File: src/rtl/lcd_frame_sequencer.sv
// ILI9341 frame sequencer: power-up reset/INIT/sleep-out, then per-frame window
// command launch followed by an RGB565 pixel stream over a shared SPI byte port.
module lcd_frame_sequencer #(
    parameter int DW           = 8,
    parameter int RST_LOW_CYC  = 10000,
    parameter int RST_WAIT_CYC = 500000,
    parameter int SLP_WAIT_CYC = 12000000,
    parameter int H_PIX        = 240,
    parameter int V_PIX        = 320
) (
    input  logic          clk,
    input  logic          rst,
    input  logic          i_start,
    input  logic          i_stop,
    output logic          o_lcd_rst_n,
    output logic          o_send_comm_ena,
    output logic          o_command,
    input  logic          i_comm_array_sent,
    input  logic          i_cmd_send,
    input  logic [DW-1:0] i_cmd_data,
    input  logic          i_cmd_dc,
    input  logic          i_cmd_cs,
    output logic          o_cmd_sent,
    input  logic          i_pix_valid,
    input  logic [15:0]   i_pix_data,
    output logic          o_pix_ready,
    output logic          o_spi_send,
    output logic [DW-1:0] o_spi_data,
    output logic          o_spi_dc,
    output logic          o_spi_cs,
    input  logic          i_spi_done,
    output logic          o_frame_done,
    output logic          o_busy
);

    localparam int NPIX = H_PIX * V_PIX;
    localparam int PCW  = (NPIX > 1) ? $clog2(NPIX) : 1;
    localparam int MAXA = (RST_LOW_CYC > RST_WAIT_CYC) ? RST_LOW_CYC : RST_WAIT_CYC;
    localparam int MAXD = (MAXA > SLP_WAIT_CYC) ? MAXA : SLP_WAIT_CYC;
    localparam int DCW  = $clog2(MAXD + 1);

    typedef enum logic [3:0] {
        IDLE, HW_RST, RST_WAIT, INIT, SLP_WAIT, WIN, PIX_HI, PIX_LO, FRM_END
    } state_t;

    state_t          state, state_nx;
    logic [DCW-1:0]  dly_cnt;
    logic [PCW-1:0]  pix_cnt;
    logic [15:0]     pix_reg;
    logic            stop_lat;
    logic            fresh;    // first cycle in the current state
    logic            hi_pend;  // high byte launched, waiting for its done
    logic            pix_take;
    logic            last_pix;

    assign last_pix = (pix_cnt == PCW'(NPIX - 1));

    always_ff @(posedge clk or negedge rst) begin
        if (!rst) begin
            state    <= IDLE;
            dly_cnt  <= '0;
            pix_cnt  <= '0;
            pix_reg  <= '0;
            stop_lat <= 1'b0;
            fresh    <= 1'b0;
            hi_pend  <= 1'b0;
        end else begin
            state   <= state_nx;
            fresh   <= (state_nx != state);
            hi_pend <= (state_nx == PIX_HI) && (hi_pend || pix_take);

            if (state_nx != state)
                dly_cnt <= '0;
            else if (state == HW_RST || state == RST_WAIT || state == SLP_WAIT)
                dly_cnt <= dly_cnt + DCW'(1);

            if (pix_take)
                pix_reg <= i_pix_data;

            if (state == WIN && state_nx == PIX_HI)
                pix_cnt <= '0;
            else if (state == PIX_LO && state_nx == PIX_HI)
                pix_cnt <= pix_cnt + PCW'(1);

            if (state_nx == IDLE)
                stop_lat <= 1'b0;
            else if (state != IDLE && i_stop)
                stop_lat <= 1'b1;
        end
    end

    always_comb begin
        state_nx        = state;
        o_lcd_rst_n     = 1'b1;
        o_send_comm_ena = 1'b0;
        o_command       = 1'b0;
        o_cmd_sent      = 1'b0;
        o_pix_ready     = 1'b0;
        o_spi_send      = 1'b0;
        o_spi_data      = '0;
        o_spi_dc        = 1'b1;
        o_spi_cs        = 1'b1;
        o_frame_done    = 1'b0;
        o_busy          = (state != IDLE);
        pix_take        = 1'b0;

        case (state)
            IDLE:
                if (i_start) state_nx = HW_RST;
            HW_RST: begin
                o_lcd_rst_n = 1'b0;
                if (dly_cnt == DCW'(RST_LOW_CYC - 1)) state_nx = RST_WAIT;
            end
            RST_WAIT:
                if (dly_cnt == DCW'(RST_WAIT_CYC - 1)) state_nx = INIT;
            INIT, WIN: begin
                o_send_comm_ena = fresh;
                o_command       = (state == WIN);
                o_spi_send      = i_cmd_send;
                o_spi_data      = i_cmd_data;
                o_spi_dc        = i_cmd_dc;
                o_spi_cs        = i_cmd_cs;
                o_cmd_sent      = i_spi_done;
                if (i_comm_array_sent) state_nx = (state == WIN) ? PIX_HI : SLP_WAIT;
            end
            SLP_WAIT:
                if (dly_cnt == DCW'(SLP_WAIT_CYC - 1)) state_nx = WIN;
            PIX_HI: begin
                o_spi_cs   = 1'b0;
                o_spi_data = DW'(pix_reg[15:8]);
                if (hi_pend) begin
                    if (i_spi_done) state_nx = PIX_LO;
                end else if (i_pix_valid) begin
                    o_pix_ready = 1'b1;
                    o_spi_send  = 1'b1;
                    o_spi_data  = DW'(i_pix_data[15:8]);
                    pix_take    = 1'b1;
                    if (i_spi_done) state_nx = PIX_LO;
                end
            end
            PIX_LO: begin
                o_spi_cs   = 1'b0;
                o_spi_data = DW'(pix_reg[7:0]);
                o_spi_send = fresh;
                if (i_spi_done) state_nx = last_pix ? FRM_END : PIX_HI;
            end
            FRM_END: begin
                o_frame_done = 1'b1;
                state_nx     = (stop_lat || i_stop) ? IDLE : WIN;
            end
            default: state_nx = IDLE;
        endcase
    end

endmodule

File: config.mk
export PLATFORM = ihp-sg13g2
export DESIGN_NAME = lcd_frame_sequencer
export DESIGN_NICKNAME = d
export VERILOG_FILES = /design/src/rtl/lcd_frame_sequencer.sv
export SDC_FILE = /design/constraint.sdc
export NUM_CORES = 1
export LEC_CHECK = 0
export ABC_AREA = 1
export BUFFER_PORTS_ARGS = -buffer_cell sg13g2_buf_4
export CAP_MARGIN = 20
export CORE_AREA = 22 22 144 207
export DETAILED_ROUTE_END_ITERATION = 8
export DIE_AREA = 0 0 166 229
export SKIP_CTS_REPAIR_TIMING = 1
export SYNTH_ARGS = -nofsm -noshare
export SYNTH_HDL_FRONTEND = slang
export SYNTH_SLANG_ARGS = --single-unit
File: constraint.sdc
create_clock -name clk -period 2.43 [get_ports clk]
set_input_delay 0.243 -clock clk [delete_from_list [all_inputs] [get_ports clk]]
set_output_delay 0.243 -clock clk [all_outputs]
set_load 0.01 [all_outputs]
==> impl_summary.log, run 1 <==
[metrics] status: finished, violations left
[metrics] violations in the final reports: max-fanout violations
[metrics] initial core utilization: 29.6%
[metrics] Logic pwr share: 20.2%
[metrics] relative contribution of the clock network to total power: 32.7%
[metrics] pin count of the biggest net entering global routing: 17
[metrics] max-fanout violation count: 1
[metrics] final count of hold timing violations: 0
[metrics] CTS sink cnt: 64
[metrics] number of antenna cells inserted: 0
[metrics] Seq/Total Area, Yosys: 47.9%
[metrics] multi-input logic area: 0.00288 sq mm
[metrics] switching power: 967 uW
[metrics] Rows: 48
[metrics] global-route usage over all layers: 4.79%
[metrics] sort of element at the end of the critical path: primary output
[metrics] number of tapcells: 0
[metrics] Int Pwr: 3.14 mW
[metrics] post-DP HPWL: 10.3 mm
[metrics] insertion delay to the later sink of the worst-skew pair: 0.29 ns
[metrics] TritonCTS Buffers: 17
[metrics] Max Root-Sink Buffers: 2
[metrics] wire length of the first global-routing pass: 20.7 mm
[metrics] ratio of routed vias to standard cells: 5.98
[metrics] Critical Path Source Type: flop
[metrics] total congestion overflow: 0
[metrics] final worst clock skew: 0.00521 ns
[metrics] clock tree from TritonCTS: done
[metrics] Clock Pin Slew Worst Setup and Hold Paths: 0.03 ns
[metrics] Max VDD drop: 19.6 mV
[metrics] drt initial violations: 162
[metrics] antenna violations before repair: 0
[metrics] leading cell types by count after synthesis: sg13g2_dfrbpq_1 (64), sg13g2_inv_1 (64), sg13g2_nand2_1 (53)
[metrics] number of DRC violations after detailed routing: 0
[metrics] transition time of the tightest slew-check pin: 0.388 ns
[metrics] ys flop type: sg13g2_dfrbpq_1
[metrics] flop-to-flop setup slack: 0.49 ns
[metrics] required time of the critical path: 2.19 ns
[metrics] flip-flop and latch area: 0.00314 sq mm
[metrics] Setup-failing EPs final: 0
[metrics] accumulated negative setup slack: 0 ns
[metrics] area of the die: 0.0380 sq mm
[metrics] total wire length: 12.7 mm
[metrics] standard cell core area: 0.0221 sq mm
[metrics] Reg-to-Reg End: pix_cnt[9]$_DFFE_PN0P_
[metrics] chip height: 229 microns
[metrics] flip-flop count of the largest register, all copies and words added: 24
[metrics] width of the chip: 166 microns
[metrics] number of port buffers: 51
[metrics] count of nets left with antenna violations after detail routing: 0
[metrics] Pwr per Cell Area: 507 mW/mm^2
[metrics] post-synthesis cell type count: 31
[metrics] final critical-path share of the clock period: 80.3%
[metrics] IO Count: 52
[metrics] path type of the worst min-delay path: primary input to flop
[metrics] gpl congestion: 0.546
[metrics] Setup CP Type: flop to primary output
[metrics] Synth area leaders: sg13g2_dfrbpq_1 (48%), sg13g2_nand2_1 (5.9%), sg13g2_nor2_1 (5.4%)
[metrics] source of the critical timing path: state[2]$_DFF_PN0_
[metrics] area of the mapped netlist: 0.00654 sq mm
[metrics] Critical Path Fanout Max: 8
[metrics] Worst Min Path Start: i_pix_data[14]
[metrics] fill count: 1,409
[metrics] mean routed wirelength per cell: 23.9 microns
[metrics] total of max-cap violations: 0
[metrics] destination of the critical timing path: o_spi_data[5]
[metrics] Reg2Reg Depth: 16
[metrics] number of instances in the synthesized netlist: 446
[metrics] number of max-slew violations in the final report: 0
[metrics] net count after synthesis: 480
[metrics] Setup WS pre-CTS: 0.500 ns
[metrics] worst slew margin relative to its limit: 84.5%
[metrics] setup repair after global routing missed its margin: false
[metrics] First-pass DRT Iterations: 4
[metrics] ratio of cells with drive above 1 in the final layout: 19.7%
[metrics] vias in the first global route: 3,222
[metrics] startpoint of the most critical register-to-register path: state[2]$_DFF_PN0_
[metrics] Crit path arrival time: 1.71 ns
[metrics] fmax: 513 MHz
[metrics] synthesis-to-finish area growth: 24.0%
[metrics] fin nets: 568
[metrics] warning count from the yosys run: 1
[metrics] flip-flop and latch count after synthesis: 64
[metrics] final worst slack: 0.479 ns
[metrics] sequential cell fraction of total power: 47.1%
[metrics] net switching fraction of the power: 23.5%
[metrics] Clk Tree Root Cell: sg13g2_buf_8
[metrics] number of levels in the clock H-tree: 4
[metrics] mean instance size in the synthesized netlist: 14.7 sq um
[metrics] fraction of post-synthesis cell area in the top cell type by area: 47.9%
[metrics] total number of vias: 3,183
[metrics] Leakage Power: 926 nW
[metrics] post-layout min period: 1.95 ns
[metrics] cell taking the most area after synthesis: sg13g2_dfrbpq_1
-- power groups by stage --
stage / clock network [mW] / logic, mW / registers [mW]
final: 1.35 / 0.830 / 1.94
after global routing: 1.41 / 0.938 / 1.96
after CTS: 1.36 / 0.838 / 1.94
after detailed placement: 0 / 0.833 / 1.95
after global placement: 0 / 0.826 / 1.94
after floorplan: 0 / 0.540 / 1.91
-- layout make-up --
| class | count | area share [%] |
|---|---|---|
| repair buffers | 77 | 11.5 |
| clock buffers | 17 | 9.24 |
| multi-input cells | 303 | 35.5 |
| inverters | 71 | 5.14 |
| flip-flops and latches | 64 | 38.6 |
-- per-layer routing --
| metal | wire, microns | vias to the layer above | global-route usage (%) | share of wire [%] |
|---|---|---|---|---|
| Metal1 | - | 1701 | - | - |
| Metal2 | 7390 | 1398 | 14.0 | 58 |
| Metal3 | 4790 | 84 | 6.20 | 38 |
| Metal4 | 523 | 0 | 0.0484 | 4.1 |
| Metal5 | 0 | - | 0 | 0 |
-- cell families after synthesis --
family | synth area share, %
flip-flops | 47.9
XOR/XNOR | 3.11
multiplexers | 2.22
AO/OA/AOI/OAI | 6.29
AND/OR/NAND/NOR | 32.4
buffers and inverters | 8.12
-- critical path, cell delays in order (launching register included) --
cell and delay [ns]:
sg13g2_dfrbpq_1 0.21, sg13g2_inv_2 0.06, sg13g2_nor2_2 0.08, sg13g2_nand2_2 0.09, sg13g2_nor2_2 0.07, sg13g2_inv_1 0.05
sg13g2_nor2_1 0.14, sg13g2_buf_1 0.18, sg13g2_buf_1 0.21, sg13g2_nand2_1 0.14, sg13g2_nand4_1 0.07, sg13g2_buf_4 0.10
-- how the worst min path moves through the flow --
stage / slack [ns] / depth (start not counted) / endpoint
floorplan: 0.27 / 2 / pix_cnt[10]$_DFFE_PN0P_
global placement: 0.29 / 2 / pix_cnt[10]$_DFFE_PN0P_
detailed placement: 0.29 / 2 / pix_reg[8]$_DFFE_PN0P_
CTS: 0.12 / 3 / pix_reg[14]$_DFFE_PN0P_
global route: 0.11 / 3 / pix_reg[14]$_DFFE_PN0P_
finish: 0.14 / 3 / pix_reg[14]$_DFFE_PN0P_
-- through the flow --
| stage | hold WS [ns] | instances | total power, mW | util [%] | cell area (sq um) |
|---|---|---|---|---|---|
| final | 0.138 | 532 | 4.11 | 36.7 | 8110 |
| after global routing | 0.115 | 532 | 4.31 | 36.7 | 8110 |
| after CTS | 0.121 | 532 | 4.14 | 36.7 | 8110 |
| after detailed placement | 0.294 | 515 | 2.78 | 33.3 | 7360 |
| after global placement | 0.289 | 515 | 2.76 | 33.3 | 7360 |
| after floorplan | 0.272 | 446 | 2.46 | - | 6540 |
-- cell usage in the layout, fill, tap and decap left out, drive strengths merged --
| master | count |
|---|---|
| a21oi | 11 |
| a22oi | 2 |
| and2 | 1 |
| and3 | 1 |
| buf | 94 |
| dfrbpq | 64 |
| inv | 71 |
| mux2 | 8 |
| nand2 | 60 |
| nand2b | 5 |
| nand3 | 37 |
| nand3b | 4 |
| nand4 | 14 |
| nor2 | 58 |
| nor2b | 10 |
| nor3 | 37 |
| nor4 | 8 |
| o21ai | 32 |
| or2 | 1 |
| xnor2 | 13 |
| xor2 | 1 |
Note: power is estimated with default switching activity, not from simulation.
==> inputs of run 2 (changes only) <==
==> constraint.sdc (replaced) <==
create_clock -name clk -period 1.7 [get_ports clk]
set_input_delay 0.17 -clock clk [delete_from_list [all_inputs] [get_ports clk]]
set_output_delay 0.17 -clock clk [all_outputs]
set_load 0.01 [all_outputs]
==> run 2 against run 1 <==
The run still ends with max-fanout violations unresolved. Global-route usage is 0.15 points higher. Register-to-register slack worse by 0.44 ns. Flip-flop and latch count stayed put. Die area stayed put. Sequential share of layout area is 2.3 points lower. Critical path depth is 2 higher. Setup slack worse by 0.43 ns. Combinational power is 65% higher. Worst hold slack worse by 0.077 ns. Cell count is 10% higher. Largest cell class unchanged. Highest routed layer unchanged.
==> impl_summary.log, run 2 (synthesis gave the netlist of run 1 again) <==
[metrics] status: finished, violations left (unchanged)
[metrics] violations in the final reports: max-fanout violations (unchanged)
[metrics] count of nets left with antenna violations after detail routing: 0 (unchanged)
[metrics] TritonCTS Buffers: 17 (unchanged)
[metrics] post-layout min period: 1.65 ns
[metrics] setup repair after global routing missed its margin: true (was false)
[metrics] global-route usage over all layers: 4.95% (was 4.79%)
[metrics] synthesis-to-finish area growth: 32.6% (was 24.0%)
[metrics] mean routed wirelength per cell: 23.0 microns (was 23.9 microns)
[metrics] post-placement cell count: 543 (was 515)
[metrics] wire length of the first global-routing pass: 21.2 mm (was 20.7 mm)
[metrics] commonest non-fill, non-tap cell in the layout: sg13g2_buf_1
[metrics] IO Count: 52 (unchanged)
[metrics] Clock Pin Slew Worst Setup and Hold Paths: 0.03 ns (about the same)
[metrics] hold depth: 3 (unchanged)
[metrics] initial core utilization: 29.6% (unchanged)
[metrics] Reg-to-Reg End: pix_cnt[16]$_DFFE_PN0P_ (was pix_cnt[9]$_DFFE_PN0P_)
[metrics] required time of the critical path: 1.87 ns (was 2.19 ns)
[metrics] area of the die: 0.0380 sq mm (unchanged)
[metrics] number of levels in the clock H-tree: 4 (unchanged)
[metrics] Critical Path Source Type: flop (unchanged)
[metrics] highest-count cells in the layout ignoring fill and taps: sg13g2_buf_1 (71), sg13g2_inv_1 (63), sg13g2_dfrbpq_1 (55) (was sg13g2_inv_1 (64), sg13g2_dfrbpq_1 (64), sg13g2_nand2_1 (53))
[metrics] worst hold-check slack: 0.0612 ns (was 0.138 ns)
[metrics] number of max-slew violations in the final report: 0 (unchanged)
[metrics] path type of the worst min-delay path: primary input to flop (unchanged)
[metrics] max-fanout violation count: 1 (unchanged)
[metrics] final critical-path share of the clock period: 96.8%
[metrics] worst min-delay path endpoint: pix_reg[11]$_DFFE_PN0P_ (was pix_reg[14]$_DFFE_PN0P_)
[metrics] Critical Path Fanout Max: 8 (unchanged)
[metrics] post-DP HPWL: 10.5 mm (was 10.3 mm)
[metrics] pin count of the biggest net entering global routing: 17 (unchanged)
[metrics] chip height: 229 microns (unchanged)
[metrics] non-filler instance count after layout: 587 (was 532)
[metrics] total of max-cap violations: 0 (unchanged)
[metrics] Pwr per Cell Area: 702 mW/mm^2 (was 507 mW/mm^2)
[metrics] drt initial violations: 146 (was 162)
[metrics] First-pass DRT Iterations: 4 (unchanged)
[metrics] ratio of routed vias to standard cells: 5.81 (was 5.98)
[metrics] transition time of the tightest slew-check pin: 0.237 ns (was 0.388 ns)
[metrics] vias in the first global route: 3,375 (was 3,222)
[metrics] width of the chip: 166 microns (unchanged)
[metrics] worst slew margin relative to its limit: 90.6% (was 84.5%)
[metrics] fin nets: 623 (was 568)
[metrics] insertion delay to the later sink of the worst-skew pair: 0.29 ns (about the same)
[metrics] number of DRC violations after detailed routing: 0 (unchanged)
[metrics] number of port buffers: 51 (unchanged)
[metrics] overall power after layout: 6.09 mW (was 4.11 mW)
[metrics] end-of-flow core utilization: 39.2% (was 36.7%)
[metrics] Setup CP Type: flop to flop (was flop to primary output)
[metrics] number of antenna cells inserted: 0 (unchanged)
[metrics] startpoint of the most critical register-to-register path: dly_cnt[0]$_DFFE_PN0P_ (was state[2]$_DFF_PN0_)
[metrics] total wire length: 13.5 mm (was 12.7 mm)
[metrics] number of tapcells: 0 (unchanged)
[metrics] fmax: 608 MHz
[metrics] total congestion overflow: 0 (unchanged)
[metrics] fill count: 1,409 (unchanged)
[metrics] CTS sink cnt: 64 (unchanged)
[metrics] flop-to-flop setup slack: 0.05 ns (was 0.49 ns)
[metrics] gpl congestion: 0.539 (was 0.546)
[metrics] Rows: 48 (unchanged)
[metrics] post-placement cell area: 0.00757 sq mm (was 0.00736 sq mm)
[metrics] Crit path arrival time: 1.81 ns (was 1.71 ns)
[metrics] antenna violations before repair: 0 (unchanged)
[metrics] Max VDD drop: 16.0 mV (was 19.6 mV)
[metrics] cell area after layout: 0.00868 sq mm (was 0.00811 sq mm)
[metrics] final count of hold timing violations: 0 (unchanged)
[metrics] final worst clock skew: 0.00513 ns (was 0.00521 ns)
[metrics] Leakage Power: 891 nW (was 926 nW)
[metrics] standard cell core area: 0.0221 sq mm (unchanged)
[metrics] flip-flop count of the largest register, all copies and words added: 24 (unchanged)
[metrics] Reg2Reg Depth: 13 (was 16)
[metrics] Max Root-Sink Buffers: 2 (unchanged)
[metrics] Clk Tree Root Cell: sg13g2_buf_8 (unchanged)
[metrics] sort of element at the end of the critical path: flop (was primary output)
[metrics] Worst Min Path Start: i_pix_data[11] (was i_pix_data[14])
[metrics] Setup-failing EPs final: 0 (unchanged)
[metrics] clock tree from TritonCTS: done (unchanged)
[metrics] ratio of cells with drive above 1 in the final layout: 23.7% (was 19.7%)
[metrics] total number of vias: 3,410 (was 3,183)
[run 2: cell types whose count changed in the layout (fill, tap and decap cells not counted), moves of 3 or more]
cell and delta:
sg13g2_buf_4 +3, sg13g2_nor3_1 -4, sg13g2_buf_2 +3, sg13g2_dfrbpq_2 +9
sg13g2_dfrbpq_1 -9, sg13g2_nand2_2 +4, sg13g2_nor3_2 +4, sg13g2_nor2_2 +5
sg13g2_nand2_1 -4, sg13g2_buf_1 +47, sg13g2_nor2_1 -5
[run 2: metal layers]
metal | GRT usage, % | part of all wire, % | up-vias | routed length, microns
Metal2 | 14.2 | 59 | 1533 | 8020
Metal5 | 0 | 0 | - | 0
Metal4 | 0.0121 | 3.0 | 0 | 400
Metal1 | - | - | 1810 | -
Metal3 | 6.63 | 38 | 67 | 5090
[run 2: worst max-delay path by stage]
stage | start | endpoint | slack [ns] | cells after the start
3_5_place_dp | pix_cnt[0]$_DFFE_PN0P_ | pix_cnt[14]$_DFFE_PN0P_ | -0.06 | 13
3_3_place_gp | pix_cnt[0]$_DFFE_PN0P_ | pix_cnt[15]$_DFFE_PN0P_ | -0.05 | 13
5_1_grt | dly_cnt[4]$_DFFE_PN0P_ | pix_cnt[16]$_DFFE_PN0P_ | -0.07 | 14
2_1_floorplan | pix_cnt[2]$_DFFE_PN0P_ | pix_cnt[16]$_DFFE_PN0P_ | 0.20 | 11
6_report | dly_cnt[0]$_DFFE_PN0P_ | pix_cnt[16]$_DFFE_PN0P_ | 0.05 | 13
4_1_cts | pix_cnt[0]$_DFFE_PN0P_ | pix_cnt[9]$_DFFE_PN0P_ | -0.09 | 13
[run 2: layout make-up]
cell class,count,area [sq um],share of cell area [%]
inverters,71,419,4.83
flip-flops and latches,64,3150,36.3
multi-input cells,303,2960,34.2
clock buffers,17,749,8.64
repair buffers,132,1390,16.0
[run 2: where the power goes]
group	switching, mW	internal [mW]	total, mW
combinational	0.768	0.607	1.37
sequential	0.176	2.61	2.79
clock	0.525	1.40	1.93
total	1.47	4.62	6.09
[run 2: stage by stage]
stage,worst slack [ns],TNS (ns)
final,0.0541,0
after global routing,-0.0685,-0.575
after CTS,-0.0896,-1.70
after detailed placement,-0.0582,-0.751
after global placement,-0.0463,-0.489
after floorplan,0.199,0
[run 2: worst max-delay path, cell delays in order (launching register included)]
cell             delay, ns
sg13g2_dfrbpq_2       0.20
sg13g2_nand2_2        0.06
sg13g2_nor3_2         0.13
sg13g2_nand4_1        0.18
sg13g2_o21ai_1        0.18
sg13g2_nand2_1        0.09
sg13g2_nor2_2         0.09
sg13g2_nand2_2        0.07
sg13g2_nor3_2         0.12
sg13g2_buf_8          0.11
sg13g2_buf_4          0.11
sg13g2_nand2_2        0.06
sg13g2_nand2b_2       0.03
sg13g2_nor2b_2        0.10
